This run uses the ASAP7 PDK with modified .lib files. The gates' delay, capacitance and power values were changed, so the results differ from those of the original ASAP7. The other PDK files (.lef, .gds, wire RC) are unchanged.

$ cat config.mk
export PLATFORM = asap7
export DESIGN_NAME = fetch_unit
export DESIGN_NICKNAME = d
export VERILOG_FILES = /design/src/rtl/fetch_pkg.sv /design/src/rtl/fetch_timeout_ctr.sv /design/src/rtl/fetch_unit.sv
export SDC_FILE = /design/constraint.sdc
export NUM_CORES = 1
export LEC_CHECK = 0
export BUFFER_PORTS_ARGS = -buffer_cell BUFx2_ASAP7_75t_R
export CORE_ASPECT_RATIO = 1.4
export CORE_MARGIN = 0.5
export CORE_UTILIZATION = 44
export CORNER = TC
export DETAILED_ROUTE_END_ITERATION = 8
export PLACE_DENSITY_LB_ADDON = 0.3
export SLEW_MARGIN = 10
export SYNTH_ARGS = -nofsm -noshare
export SYNTH_HDL_FRONTEND = slang
export SYNTH_SLANG_ARGS = --single-unit
export TC_NLDM_LIB_FILES = /design/modified/asap7sc7p5t_AO_RVT_TT_nldm_211120.lib /design/modified/asap7sc7p5t_INVBUF_RVT_TT_nldm_220122.lib /design/modified/asap7sc7p5t_OA_RVT_TT_nldm_211120.lib /design/modified/asap7sc7p5t_SIMPLE_RVT_TT_nldm_211120.lib /design/modified/asap7sc7p5t_SEQ_RVT_TT_nldm_220123.lib
$ cat constraint.sdc
# times in ps, capacitances in fF
create_clock -name clk -period 245 [get_ports clk]
set_input_delay 36.75 -clock clk [delete_from_list [all_inputs] [get_ports clk]]
set_output_delay 36.75 -clock clk [all_outputs]
set_load 2 [all_outputs]
$ cat src/rtl/fetch_pkg.sv
// Shared widths and FSM state encoding for the instruction fetch unit.
package fetch_pkg;

  localparam int ADDR_W  = 8;
  localparam int INSTR_W = 8;

  typedef logic [2:0] fetch_state_t;

  localparam fetch_state_t ST_IDLE    = 3'd0;
  localparam fetch_state_t ST_REQ     = 3'd1;
  localparam fetch_state_t ST_HOLD    = 3'd2;
  localparam fetch_state_t ST_DISCARD = 3'd3;
  localparam fetch_state_t ST_ERR     = 3'd4;

endpackage

$ cat src/rtl/fetch_timeout_ctr.sv
// Memory-wait watchdog: counts consecutive waiting cycles and flags expiry on the last allowed one.
module fetch_timeout_ctr #(
  parameter int TIMEOUT_CYCLES = 16
) (
  input  logic clk,
  input  logic rst,
  input  logic waiting,
  output logic expired
);

  localparam int CW = $clog2(TIMEOUT_CYCLES + 1);

  logic [CW-1:0] count;

  always_ff @(posedge clk) begin
    if (rst || !waiting) begin
      count <= '0;
    end else if (!expired) begin
      count <= count + CW'(1);
    end
  end

  // Expiry fires during the cycle that would make the count reach TIMEOUT_CYCLES.
  assign expired = waiting && (count == CW'(TIMEOUT_CYCLES - 1));

endmodule

$ cat src/rtl/fetch_unit.sv
// Instruction fetch unit: reads bytes at the PC, hands them to control, flushes on branch.
// Defining FETCH_TIMEOUT_EN adds a memory-wait watchdog driving a sticky fetch_err.
module fetch_unit
  import fetch_pkg::*;
#(
  parameter int TIMEOUT_CYCLES = 16
) (
  input  logic               clk,
  input  logic               RST,
  input  logic [ADDR_W-1:0]  pc_addr,
  input  logic               BRANCH,
  output logic               PCI,
  output logic               mem_req,
  output logic [ADDR_W-1:0]  mem_addr,
  input  logic               mem_ack,
  input  logic [INSTR_W-1:0] mem_data,
  output logic [INSTR_W-1:0] ir_out,
  output logic               ir_valid,
  input  logic               ir_ready,
  output logic               fetch_err
);

  fetch_state_t      state;
  logic              req_first;
  logic [ADDR_W-1:0] addr_q;
  logic              expire;

`ifdef FETCH_TIMEOUT_EN
  logic waiting;

  assign waiting = ((state == ST_REQ) || (state == ST_DISCARD)) && !mem_ack;

  fetch_timeout_ctr #(
    .TIMEOUT_CYCLES(TIMEOUT_CYCLES)
  ) u_timeout (
    .clk     (clk),
    .rst     (RST),
    .waiting (waiting),
    .expired (expire)
  );

  assign fetch_err = (state == ST_ERR);
`else
  logic unused_timeout_cfg;

  assign unused_timeout_cfg = |TIMEOUT_CYCLES;
  assign expire             = 1'b0;
  assign fetch_err          = 1'b0;
`endif

  // The first REQ cycle follows pc_addr live so a PC loaded by the branch edge is picked up.
  assign mem_req  = (state == ST_REQ) || (state == ST_DISCARD);
  assign mem_addr = ((state == ST_REQ) && req_first) ? pc_addr : addr_q;
  assign PCI      = (state == ST_REQ) && mem_ack && !BRANCH;

  always_ff @(posedge clk) begin
    if (RST) begin
      state     <= ST_IDLE;
      req_first <= 1'b0;
      addr_q    <= '0;
      ir_out    <= '0;
      ir_valid  <= 1'b0;
    end else begin
      case (state)
        ST_IDLE: begin
          state     <= ST_REQ;
          req_first <= 1'b1;
        end
        ST_REQ: begin
          if (req_first) begin
            addr_q <= pc_addr;
          end
          req_first <= 1'b0;
          if (expire) begin
            state <= ST_ERR;
          end else if (mem_ack && !BRANCH) begin
            ir_out   <= mem_data;
            ir_valid <= 1'b1;
            state    <= ST_HOLD;
          end else if (mem_ack) begin
            state     <= ST_REQ;
            req_first <= 1'b1;
          end else if (BRANCH) begin
            state <= ST_DISCARD;
          end
        end
        ST_DISCARD: begin
          if (expire) begin
            state <= ST_ERR;
          end else if (mem_ack) begin
            state     <= ST_REQ;
            req_first <= 1'b1;
          end
        end
        ST_HOLD: begin
          if (BRANCH || ir_ready) begin
            ir_valid  <= 1'b0;
            state     <= ST_REQ;
            req_first <= 1'b1;
          end
        end
        ST_ERR: begin
          state <= ST_ERR;
        end
        default: begin
          state <= ST_IDLE;
        end
      endcase
    end
  end

endmodule

$ cat asap7_excerpts/config.mk
# From asap7/config.mk (excerpt)
# A value set with ?= is a default, which the design's own settings replace.
export DONT_USE_CELLS          = *x1p*_ASAP7* *xp*_ASAP7*
export DONT_USE_CELLS          += SDF* ICG*
export IO_PLACER_H             ?= M4
export IO_PLACER_V             ?= M5
export PLACE_DENSITY ?= 0.60
export MIN_ROUTING_LAYER       ?= M2
export MIN_CLK_ROUTING_LAYER   ?= M4
export MAX_ROUTING_LAYER       ?= M7
$ cat asap7_excerpts/tech.lef
# From asap7/lef/asap7_tech_1x_201209.lef (excerpt)
LAYER M2
  TYPE ROUTING ;
  DIRECTION HORIZONTAL ;
  WIDTH 0.018 ;
  PITCH 0.045 0.036 ;
END M2
LAYER M3
  TYPE ROUTING ;
  DIRECTION VERTICAL ;
  PITCH 0.036 ;
  WIDTH 0.018 ;
END M3
LAYER M4
  TYPE ROUTING ;
  DIRECTION HORIZONTAL ;
  PITCH 0.048 ;
  WIDTH 0.024 ;
END M4
LAYER M5
  TYPE ROUTING ;
  DIRECTION VERTICAL ;
  PITCH 0.048 ;
  WIDTH 0.024 ;
END M5
LAYER M6
  TYPE ROUTING ;
  DIRECTION HORIZONTAL ;
  PITCH 0.064 ;
  WIDTH 0.032 ;
END M6
LAYER M7
  TYPE ROUTING ;
  DIRECTION VERTICAL ;
  PITCH 0.064 ;
  WIDTH 0.032 ;
  TYPE ROUTING ;
  DIRECTION VERTICAL ;
END M7
# From asap7/lef/asap7sc7p5t_28_R_1x_220121a.lef (excerpt)
SITE asap7sc7p5t
  CLASS CORE ;
  SIZE 0.054 BY 0.270 ;
END asap7sc7p5t
$ cat asap7_excerpts/setRC.tcl
# From asap7/setRC.tcl (excerpt)
# Resistance in kohm and capacitance in fF, per um of wire. Final timing uses extracted values instead.
set_layer_rc -layer M2 -resistance 4.62311E-02 -capacitance 1.84542E-01
set_layer_rc -layer M3 -resistance 3.63251E-02 -capacitance 1.53955E-01
set_layer_rc -layer M4 -resistance 2.03083E-02 -capacitance 1.89434E-01
set_layer_rc -layer M5 -resistance 1.93005E-02 -capacitance 1.71593E-01
set_layer_rc -layer M6 -resistance 1.18619E-02 -capacitance 1.76146E-01
set_layer_rc -layer M7 -resistance 1.25311E-02 -capacitance 1.47030E-01
set_wire_rc -signal -resistance 3.23151E-02 -capacitance 1.73323E-01
set_wire_rc -clock -resistance 5.13971E-02 -capacitance 1.44549E-01
$ cat asap7_excerpts/modified/cells.lib
/* modified .lib: these are not the original PDK's values */
/* An excerpt, not the whole library; the values are the modified ones that the flow read. Cells:
   for some kinds of gate, the type with the most total area after synthesis. Some cells of the
   worst setup path after layout are included. Delay tables are given for some arcs of that path,
   cut to the rows and columns near its slews and loads. Further tables are examples, with their
   first few index points only. All files have the units and conditions of the first. Other cells,
   attributes and tables are omitted. */
/* /design/modified/asap7sc7p5t_AO_RVT_TT_nldm_211120.lib (modified) */
library (asap7sc7p5t_AO_RVT_TT_nldm_211120) {
  delay_model : table_lookup;
  capacitive_load_unit (1,ff);
  leakage_power_unit : "1pW";
  time_unit : "1ps";
  voltage_unit : "1V";
  nom_voltage : 0.7;
  lu_table_template (delay_template_7x7_x1) {
    variable_1 : input_net_transition;
    variable_2 : total_output_net_capacitance;
  }
  cell (AO21x1_ASAP7_75t_R) {
    area : 0.08748;
    leakage_power () {
      value : 182;
    }
    pin (Y) {
      direction : output;
      function : "(A1 * A2) + (B)";
      timing () {
        related_pin : "A1";
        timing_sense : positive_unate;
        timing_type : combinational;
        cell_rise (delay_template_7x7_x1) {
          index_1 ("5, 10");
          index_2 ("0.72, 1.44");
          values ( \
            "16.9968, 20.3328", \
            "18.1262, 21.4606" \
          );
        }
      }
    }
    pin (A1) {
      direction : input;
      capacitance : 0.606067;
    }
    pin (A2) {
      direction : input;
      capacitance : 0.621322;
    }
    pin (B) {
      direction : input;
      capacitance : 0.622103;
    }
  }
}
/* /design/modified/asap7sc7p5t_INVBUF_RVT_TT_nldm_220122.lib (modified) */
library (asap7sc7p5t_INVBUF_RVT_TT_nldm_211120) {
  lu_table_template (delay_template_7x7_x1) {
    variable_1 : input_net_transition;
    variable_2 : total_output_net_capacitance;
  }
  cell (BUFx2_ASAP7_75t_R) {
    area : 0.0729;
    leakage_power () {
      value : 287.859;
    }
    pin (Y) {
      direction : output;
      function : "A";
    }
    pin (A) {
      direction : input;
      capacitance : 0.502222;
    }
  }
  cell (BUFx3_ASAP7_75t_R) {
    area : 0.08748;
    pin (Y) {
      direction : output;
      function : "A";
      timing () {
        related_pin : "A";
        timing_sense : positive_unate;
        timing_type : combinational;
        cell_fall (delay_template_7x7_x1) {
          index_1 ("5, 10, 20, 40");
          index_2 ("1.44, 2.88, 5.76");
          values ( \
            "15.9739, 18.112, 21.7204", \
            "17.5996, 19.7437, 23.3507", \
            "21.1416, 23.2669, 26.8539", \
            "27.0995, 29.3353, 33.0412" \
          );
        }
      }
    }
    pin (A) {
      direction : input;
      capacitance : 0.591815;
    }
  }
  cell (BUFx6f_ASAP7_75t_R) {
    area : 0.1458;
    pin (Y) {
      direction : output;
      function : "A";
      timing () {
        related_pin : "A";
        timing_sense : positive_unate;
        timing_type : combinational;
        cell_fall (delay_template_7x7_x1) {
          index_1 ("10, 20, 40, 80");
          index_2 ("2.88, 5.76, 11.52");
          values ( \
            "16.9784, 19.1388, 22.7555", \
            "20.41, 22.5397, 26.1568", \
            "26.1828, 28.4182, 32.161", \
            "34.1554, 36.5888, 40.4877" \
          );
        }
      }
    }
    pin (A) {
      direction : input;
      capacitance : 1.1307;
    }
  }
  cell (INVx1_ASAP7_75t_R) {
    area : 0.04374;
    leakage_power () {
      value : 90.0395;
    }
    pin (Y) {
      direction : output;
      function : "!A";
    }
    pin (A) {
      direction : input;
      capacitance : 0.650924;
    }
  }
  cell (INVx4_ASAP7_75t_R) {
    area : 0.08748;
    pin (Y) {
      direction : output;
      function : "!A";
      timing () {
        related_pin : "A";
        timing_sense : negative_unate;
        timing_type : combinational;
        cell_fall (delay_template_7x7_x1) {
          index_1 ("10, 20, 40");
          index_2 ("2.88, 5.76");
          values ( \
            "9.16819, 12.3098", \
            "12.0124, 16.1958", \
            "15.7326, 21.5822" \
          );
        }
      }
    }
    pin (A) {
      direction : input;
      capacitance : 2.45327;
    }
  }
}
/* /design/modified/asap7sc7p5t_OA_RVT_TT_nldm_211120.lib (modified) */
library (asap7sc7p5t_OA_RVT_TT_nldm_211120) {
  lu_table_template (delay_template_7x7_x1) {
    variable_1 : input_net_transition;
    variable_2 : total_output_net_capacitance;
  }
  power_lut_template (power_template_7x7_x1) {
    variable_1 : input_transition_time;
    variable_2 : total_output_net_capacitance;
  }
  cell (OA21x2_ASAP7_75t_R) {
    area : 0.10206;
    leakage_power () {
      value : 392.987;
    }
    pin (Y) {
      direction : output;
      function : "(A1 * B) + (A2 * B)";
      timing () {
        related_pin : "A1";
        timing_sense : positive_unate;
        timing_type : combinational;
        cell_fall (delay_template_7x7_x1) {
          index_1 ("5, 10, 20");
          index_2 ("1.44, 2.88");
          values ( \
            "26.4836, 30.3536", \
            "27.8796, 31.7389", \
            "30.6808, 34.5355" \
          );
        }
      }
      internal_power () {
        related_pin : "B";
        when : "(!A1 * A2)";
        rise_power (power_template_7x7_x1) {
          index_1 ("5, 10");
          index_2 ("1.44, 2.88, 5.76");
          values ( \
            "0.19566, 0.205116, 0.214709", \
            "0.191489, 0.200659, 0.210498" \
          );
        }
      }
    }
    pin (A1) {
      direction : input;
      capacitance : 0.565778;
    }
    pin (A2) {
      direction : input;
      capacitance : 0.596589;
    }
    pin (B) {
      direction : input;
      capacitance : 0.584107;
    }
  }
}
/* /design/modified/asap7sc7p5t_SIMPLE_RVT_TT_nldm_211120.lib (modified) */
library (asap7sc7p5t_SIMPLE_RVT_TT_nldm_211120) {
  lu_table_template (delay_template_7x7_x1) {
    variable_1 : input_net_transition;
    variable_2 : total_output_net_capacitance;
  }
  power_lut_template (power_template_7x7_x1) {
    variable_1 : input_transition_time;
    variable_2 : total_output_net_capacitance;
  }
  cell (AND4x1_ASAP7_75t_R) {
    area : 0.10206;
    leakage_power () {
      value : 135.428;
    }
    pin (Y) {
      direction : output;
      function : "(A * B * C * D)";
      timing () {
        related_pin : "A";
        timing_sense : positive_unate;
        timing_type : combinational;
        cell_rise (delay_template_7x7_x1) {
          index_1 ("5, 10, 20");
          index_2 ("0.72, 1.44, 2.88");
          values ( \
            "32.2278, 37.2756, 45.8177", \
            "33.609, 38.7001, 47.1792", \
            "36.8068, 41.8493, 50.3623" \
          );
        }
      }
    }
    pin (A) {
      direction : input;
      capacitance : 0.552997;
    }
    pin (B) {
      direction : input;
      capacitance : 0.513845;
    }
    pin (C) {
      direction : input;
      capacitance : 0.510853;
    }
    pin (D) {
      direction : input;
      capacitance : 0.528034;
    }
  }
  cell (NAND2x2_ASAP7_75t_R) {
    area : 0.1458;
    leakage_power () {
      value : 306.551;
    }
    pin (Y) {
      direction : output;
      function : "(!A) + (!B)";
      timing () {
        related_pin : "A";
        timing_sense : negative_unate;
        timing_type : combinational;
        cell_rise (delay_template_7x7_x1) {
          index_1 ("5, 10, 20");
          index_2 ("1.44, 2.88");
          values ( \
            "12.9881, 16.8136", \
            "15.1219, 18.8952", \
            "19.7141, 23.5494" \
          );
        }
      }
      internal_power () {
        related_pin : "B";
        rise_power (power_template_7x7_x1) {
          index_1 ("5, 10, 20");
          index_2 ("1.44, 2.88");
          values ( \
            "0.267468, 0.27773", \
            "0.256824, 0.266337", \
            "0.245753, 0.252406" \
          );
        }
      }
    }
    pin (A) {
      direction : input;
      capacitance : 1.6914;
    }
    pin (B) {
      direction : input;
      capacitance : 1.79478;
    }
  }
  cell (OR3x1_ASAP7_75t_R) {
    area : 0.08748;
    leakage_power () {
      value : 144.228;
    }
    pin (Y) {
      direction : output;
      function : "(A) + (B) + (C)";
    }
    pin (A) {
      direction : input;
      capacitance : 0.621084;
    }
    pin (B) {
      direction : input;
      capacitance : 0.580715;
    }
    pin (C) {
      direction : input;
      capacitance : 0.581015;
    }
  }
  cell (OR4x2_ASAP7_75t_R) {
    area : 0.11664;
    pin (Y) {
      direction : output;
      function : "(A) + (B) + (C) + (D)";
      timing () {
        related_pin : "A";
        timing_sense : positive_unate;
        timing_type : combinational;
        cell_fall (delay_template_7x7_x1) {
          index_1 ("10, 20");
          index_2 ("2.88, 5.76, 11.52");
          values ( \
            "63.7273, 73.9238, 90.4985", \
            "66.7542, 76.9798, 93.5492" \
          );
        }
      }
    }
    pin (A) {
      direction : input;
      capacitance : 0.623965;
    }
    pin (B) {
      direction : input;
      capacitance : 0.579156;
    }
    pin (C) {
      direction : input;
      capacitance : 0.57574;
    }
    pin (D) {
      direction : input;
      capacitance : 0.594025;
    }
  }
  cell (TIELOx1_ASAP7_75t_R) {
    area : 0.04374;
    leakage_power () {
      value : 4.51976;
    }
    pin (L) {
      direction : output;
      function : "0";
    }
  }
}
/* /design/modified/asap7sc7p5t_SEQ_RVT_TT_nldm_220123.lib (modified) */
library (asap7sc7p5t_SEQ_RVT_TT_nldm_220123) {
  lu_table_template (delay_template_7x7) {
    variable_1 : input_net_transition;
    variable_2 : total_output_net_capacitance;
  }
  power_lut_template (passive_power_template_7x1) {
    variable_1 : input_transition_time;
  }
  cell (DFFHQNx1_ASAP7_75t_R) {
    area : 0.2916;
    leakage_power () {
      value : 498.529;
    }
    pin (QN) {
      direction : output;
      function : "IQN";
      timing () {
        related_pin : "CLK";
        timing_sense : non_unate;
        timing_type : rising_edge;
        cell_rise (delay_template_7x7) {
          index_1 ("10, 20, 40, 80");
          index_2 ("1.44, 2.88, 5.76");
          values ( \
            "43.8616, 50.3708, 61.2816", \
            "46.5345, 53.043, 63.9547", \
            "50.965, 57.4781, 68.3863", \
            "57.0559, 63.5731, 74.4849" \
          );
        }
      }
    }
    pin (CLK) {
      direction : input;
      capacitance : 0.455747;
      internal_power () {
        when : "(!D * !QN)";
        fall_power (passive_power_template_7x1) {
          index_1 ("5, 10, 20");
          values ( \
            "0.545145, 0.541885, 0.536281" \
          );
        }
      }
    }
    pin (D) {
      direction : input;
      capacitance : 0.536469;
    }
    ff (IQN,IQNN) {
      clocked_on : "CLK";
      next_state : "!D";
    }
  }
}
Results with the modified .lib:
# Word level (Yosys, flattened, before mapping)
# Cells that the tools add are included.
# W data, S select, Z words.
dict set report totals {
  in_bits 21
  wordCells 43
  output_inout_bits 20
  register_bits 21
}
dict set report classes {
  mux 15
  reduce_logical 15
  eq_ne 8
}
# cell count
set ops {}
lappend ops {{$mux W3} 5}
lappend ops {{$pmux W3 S5} 1}
lappend ops {{$reduce_and A3 Y1} 3}
lappend ops {{$mux W8} 1}
lappend ops {{$eq A3 B2 Y1 const B} 2}
lappend ops {{$mux W1} 6}
lappend ops {{$logic_and A1 B1 Y1} 4}
lappend ops {{$ne A2 B2 Y1 const B} 2}
lappend ops {{$ne A4 B3 Y1 const B} 1}
lappend ops {{$pmux W1 S4} 1}
lappend ops {{$reduce_and A2 Y1} 2}
lappend ops {{$reduce_bool A4 Y1} 1}
lappend ops {{$eq A3 B1 Y1 const B} 1}
lappend ops {{$eq A3 B3 Y1 const B} 1}
lappend ops {{$logic_not A3 Y1} 1}
lappend ops {{$logic_or A1 B1 Y1} 2}
lappend ops {{$ne A2 B1 Y1 const B} 1}
lappend ops {{$pmux W1 S2} 1}
lappend ops {{$reduce_bool A2 Y1} 1}
lappend ops {{$logic_not A1 Y1} 1}

# Longest topological paths before layout
dict set report depth {
  ltp_word 4
  depth_mapped 5
  ltp_nobuf 4
}

# Least setup slack after synthesis
# No wires, ideal clock.
dict set report synth_path {
  path_type {reg2out}
  from {reg state[2]}
  to {out mem_addr[0]}
  arrival_ps 228.7
  t_required_ps 208.2
  slack_ps -20.5
  stages_incl_launch_ff 6
  n_path_buf 1
  path_cell_list {DFFHQNx1 > INVx4 > OR4x2 > BUFx6f > NAND2x2 > OA21x2}
}
dict set report synth_via {
  elab_chain_cells 3
}
# item line_no
set synth_lines {}
lappend synth_lines {{start: declaration} fetch_unit.sv:23} ;# fetch_state_t state;
lappend synth_lines {{start signal: assignment} fetch_unit.sv:58} ;# state <= ST_IDLE;
lappend synth_lines {{start signal: assignment} fetch_unit.sv:66} ;# state <= ST_REQ;
lappend synth_lines {{start signal: assignment} fetch_unit.sv:75} ;# state <= ST_ERR;
lappend synth_lines {{$eq A3 B1 Y1} fetch_unit.sv:53} ;# assign mem_addr = ((state == ST_REQ) && req_first) ? pc_addr : addr_q;
lappend synth_lines {{$logic_and A1 B1 Y1} fetch_unit.sv:53}
lappend synth_lines {{$mux W8} fetch_unit.sv:53}
lappend synth_lines {{end: declaration} fetch_unit.sv:14} ;# output logic [ADDR_W-1:0] mem_addr,
# Every way passes these cells.

# Final worst setup path
dict set report layout_path {
  from {reg state[2]}
  to {out mem_addr[4]}
}
# Same word-level chain as after synthesis.

# Use of the excerpt's cells after synthesis
# lib_cell count area_um2
set synth_cells_by_type {}
lappend synth_cells_by_type {DFFHQNx1 21 6.124}
lappend synth_cells_by_type {OA21x2 25 2.552}
lappend synth_cells_by_type {NAND2x2 4 0.583}
lappend synth_cells_by_type {INVx1 13 0.569}
lappend synth_cells_by_type {OR3x1 4 0.350}
lappend synth_cells_by_type {BUFx2 4 0.292}
lappend synth_cells_by_type {BUFx3 3 0.262}
lappend synth_cells_by_type {AND4x1 2 0.204}
lappend synth_cells_by_type {AO21x1 2 0.175}
lappend synth_cells_by_type {BUFx6f 1 0.146}
lappend synth_cells_by_type {OR4x2 1 0.117}
lappend synth_cells_by_type {INVx4 1 0.087}
lappend synth_cells_by_type {TIELOx1 1 0.044}
lappend synth_cells_by_type {{types not in the excerpt (9)} 25 2.654}
lappend synth_cells_by_type {{all cells} 107 14.157}

# Worst setup path after layout, arc by arc
# Extracted parasitics: loads include the wires, and delays are computed at the effective capacitance, not at the whole load.
dict set report layout_path_start {
  path_type {reg2out}
  launch_clock_arrival_ps 44.5
}
# lib_cell arc edge_in_out wire_delay_in_ps in_slew_ps fanout load_cap_fF arc_delay_ps
set layout_path_arcs {}
lappend layout_path_arcs {DFFHQNx1 {CLK to QN} {rise to rise} 0.0 34.0 2 3.08 56.9}
lappend layout_path_arcs {INVx4 {A to Y} {rise to fall} 0.1 32.2 2 1.41 11.6}
lappend layout_path_arcs {OR4x2 {A to Y} {fall to fall} 0.1 11.9 3 3.02 64.7}
lappend layout_path_arcs {BUFx6f {A to Y} {fall to fall} 0.2 32.0 5 5.26 25.6}
lappend layout_path_arcs {BUFx6f {A to Y} {fall to fall} 0.3 11.1 5 3.36 17.7}
lappend layout_path_arcs {OA21x2 {A1 to Y} {fall to fall} 0.2 8.2 1 0.93 26.0}
lappend layout_path_arcs {BUFx3 {A to Y} {fall to fall} 0.1 10.5 1 2.16 18.8}
dict set report layout_capture {
  arrival_ps 266.9
  t_required_ps 208.2
  slack_ps -58.7
}

Results with the modified .lib:
==> metrics.txt <==
Worst Setup SP=state[2]$_SDFFE_PP0P_; crit path time final=304 ps; FF-to-FF setup slack=-33 ps; die footprint=44.7 um^2; Yosys top cell area share=43.3%; wire per inst=1.33 um; final-stage net count=189; dpl cells=202; M2 Wirelength=98 um; GR Overflow Total=0; max-slew violations=0; Die Y-Extent=7.71 um; Clock Pin Slew Worst Setup and Hold Paths=34 ps; Tightest Pin Transition=45.7 ps; cts bufs inserted=3; Critical Path RT=208 ps; post-layout util=67.6%; drt pass-1 iters=2; Post-Synthesis Cells=107; Detail Placement HPWL=203 um; drc violations=0; Worst slew margin=85.7%; crit share post-route=124%; CTS H-tree lvls=1; top post-synthesis cells by area=DFFHQNx1 43%, OA21x2 18%, OA211x2 9.1%; DR vias=1176; leakage power=44.0 nW; top cells by count, synth=25 x OA21x2, 21 x DFFHQNx1, 13 x INVx1; routed length on M4=20 um; largest buffer count on any clock path=2; CP Class=flop to primary output; num ports=41; reg2reg path depth=8; most numerous cell in the Yosys netlist=OA21x2; CP arrival=267 ps; dominant synthesized flop cell=DFFHQNx1; status=finished, violations left; Mapped Area=14.2 um^2; Detail Route Antenna Nets=0; gp weighted congestion=0.563; CP Capture Point=mem_addr[4]; CTS Sinks=21; 1st-iter DRT viols=6; Post-CTS Hold Fix Bufs=0; Hold Path Class=primary input to flop; Sequential cell area=6.12 um^2; Final setup viols=19; reg2reg start=state[2]$_SDFFE_PP0P_; Multi-input gate area=6.49 um^2; WL M3=149 um; Avg Cell Area, Syn=0.132 um^2; Die Wd=5.79 um; # fillers=160; post-synthesis register bit count=21; synthesis warning total=1; Fmax=3290 MHz; unrepaired setup endpoints after global routing=true; largest fanout on the critical path=5; vias in the first global route=1165; CTS tree=done; Layout Cells excl Fill=215; share of cells above drive strength 1=67.7%; total track usage=8.15%; Setup WS pre-CTS=-11.4 ps; Pwr Total=0.221 mW; Post-Route WL=286 um; synth-to-layout area growth=47.0%; CTS root buf=BUFx2; setup TNS=-711 ps; Peak supply drop=4720 uV; Worst Setup End Kind=primary output; first-pass GRT wire length=464 um; Row Count=24; Setup Skew=4.73 ps; startpoint types=flop; n_diodes=0; RR Endpoint=ir_out[2]$_SDFFE_PP0P_; input/output buffers=39; pwr/cell area=10600 nW/um^2; Starting Density=46.0%; violated checks=setup timing; pin count of the biggest net entering global routing=21; max-cap violation count=0; vias per cell=5.47; Final Hold Fails=0; clock latency on the worst-skew pair=45 ps; Synthesized Nets=128; Netlist cell types=22; fraction of registers with async set/reset=0%; Core Area=30.8 um^2; sequential share of the synthesized area=43.3%; Synth area leader=DFFHQNx1; worst setup margin=-58.7 ps
worst min path at each step:
| stage | slack, ps | end | startpoint | depth (start not counted) |
|---|---|---|---|---|
| after global routing | 17 | ir_valid$_SDFFE_PP0P_ | RST | 3 |
| after floorplan | 51 | ir_valid$_SDFFE_PP0P_ | RST | 2 |
| after detailed placement | 66 | ir_out[0]$_SDFFE_PP0P_ | ir_out[0]$_SDFFE_PP0P_ | 2 |
| after global placement | 66 | ir_out[1]$_SDFFE_PP0P_ | ir_out[1]$_SDFFE_PP0P_ | 2 |
| final | 18 | ir_valid$_SDFFE_PP0P_ | RST | 3 |
| after CTS | 18 | ir_valid$_SDFFE_PP0P_ | RST | 3 |
layer usage:
metal,up-vias,track usage [%],share of wire (%)
M1,486,-,-
M2,611,16.4,34
M3,58,16.2,52
M4,21,2.91,7.0
M5,0,4.26,5.9
M6,0,0,0
M7,-,0,0
area by class of cell:
cell class / instances / share of cell area, %
Clock buffer: 4 / 1.40
Inverter: 16 / 3.85
Multi-Input combinational cell: 61 / 31.2
Sequential cell: 21 / 29.4
Tap cell: 48 / 6.73
Tie cell: 1 / 0.210
Timing Repair Buffer: 64 / 27.2
flip-flops by register name (all words and copies together) (netlist names):
name,cells
addr_q,8
ir_out,8
ir_valid,1
req_first,1
state,3
critical path, stage by stage, from the launching register on:
cell and delay, ps:
DFFHQNx1 57, INVx4 12, OR4x2 65, BUFx6f 26, BUFx6f 18, OA21x2 26
BUFx3 19
cell usage in the layout, fill, tap and decap left out, types with 4 or more instances in the layout:
cell type  count
NAND2x2        4
BUFx6f         8
INVx1         13
OA211x2       11
DFFHQNx1      21
OR3x1          4
BUFx3         22
BUFx2         36
OA21x2        25
NAND2x1        4
repair_timing:
action                                  4_1_cts  5_1_grt
endpoints found under the setup margin       18       18
pin swaps                                     6        6
cloned                                        2        1
setup buffers                                 3        4
resized for setup                            10        9
power breakdown:
part | leakage [nW] | switching [mW] | internal [mW]
combinational | 33.2 | 0.0274 | 0.0407
sequential | 10.2 | 0.00305 | 0.104
clock | 0.576 | 0.0289 | 0.0177
total | 44.0 | 0.0593 | 0.162
cell families (layout without fill, tap and decap cells):
| logic type | after synthesis | in the layout | share of synthesized area, % |
|---|---|---|---|
| AO/OA/AOI/OAI | 41 | 41 | 31.0 |
| buffers and inverters | 24 | 84 | 10.6 |
| flip-flops | 21 | 21 | 43.3 |
| AND/OR/NAND/NOR | 20 | 20 | 14.8 |
| other | 1 | 1 | 0.309 |
through the flow:
stage | hold WS, ps | cell area, um^2
after floorplan | 50.9 | 14.2
after global placement | 65.8 | 19.3
after detailed placement | 65.8 | 19.3
after CTS | 17.9 | 20.1
after global routing | 17.1 | 20.8
final | 18.2 | 20.8
(Power assumes the default switching activity.)
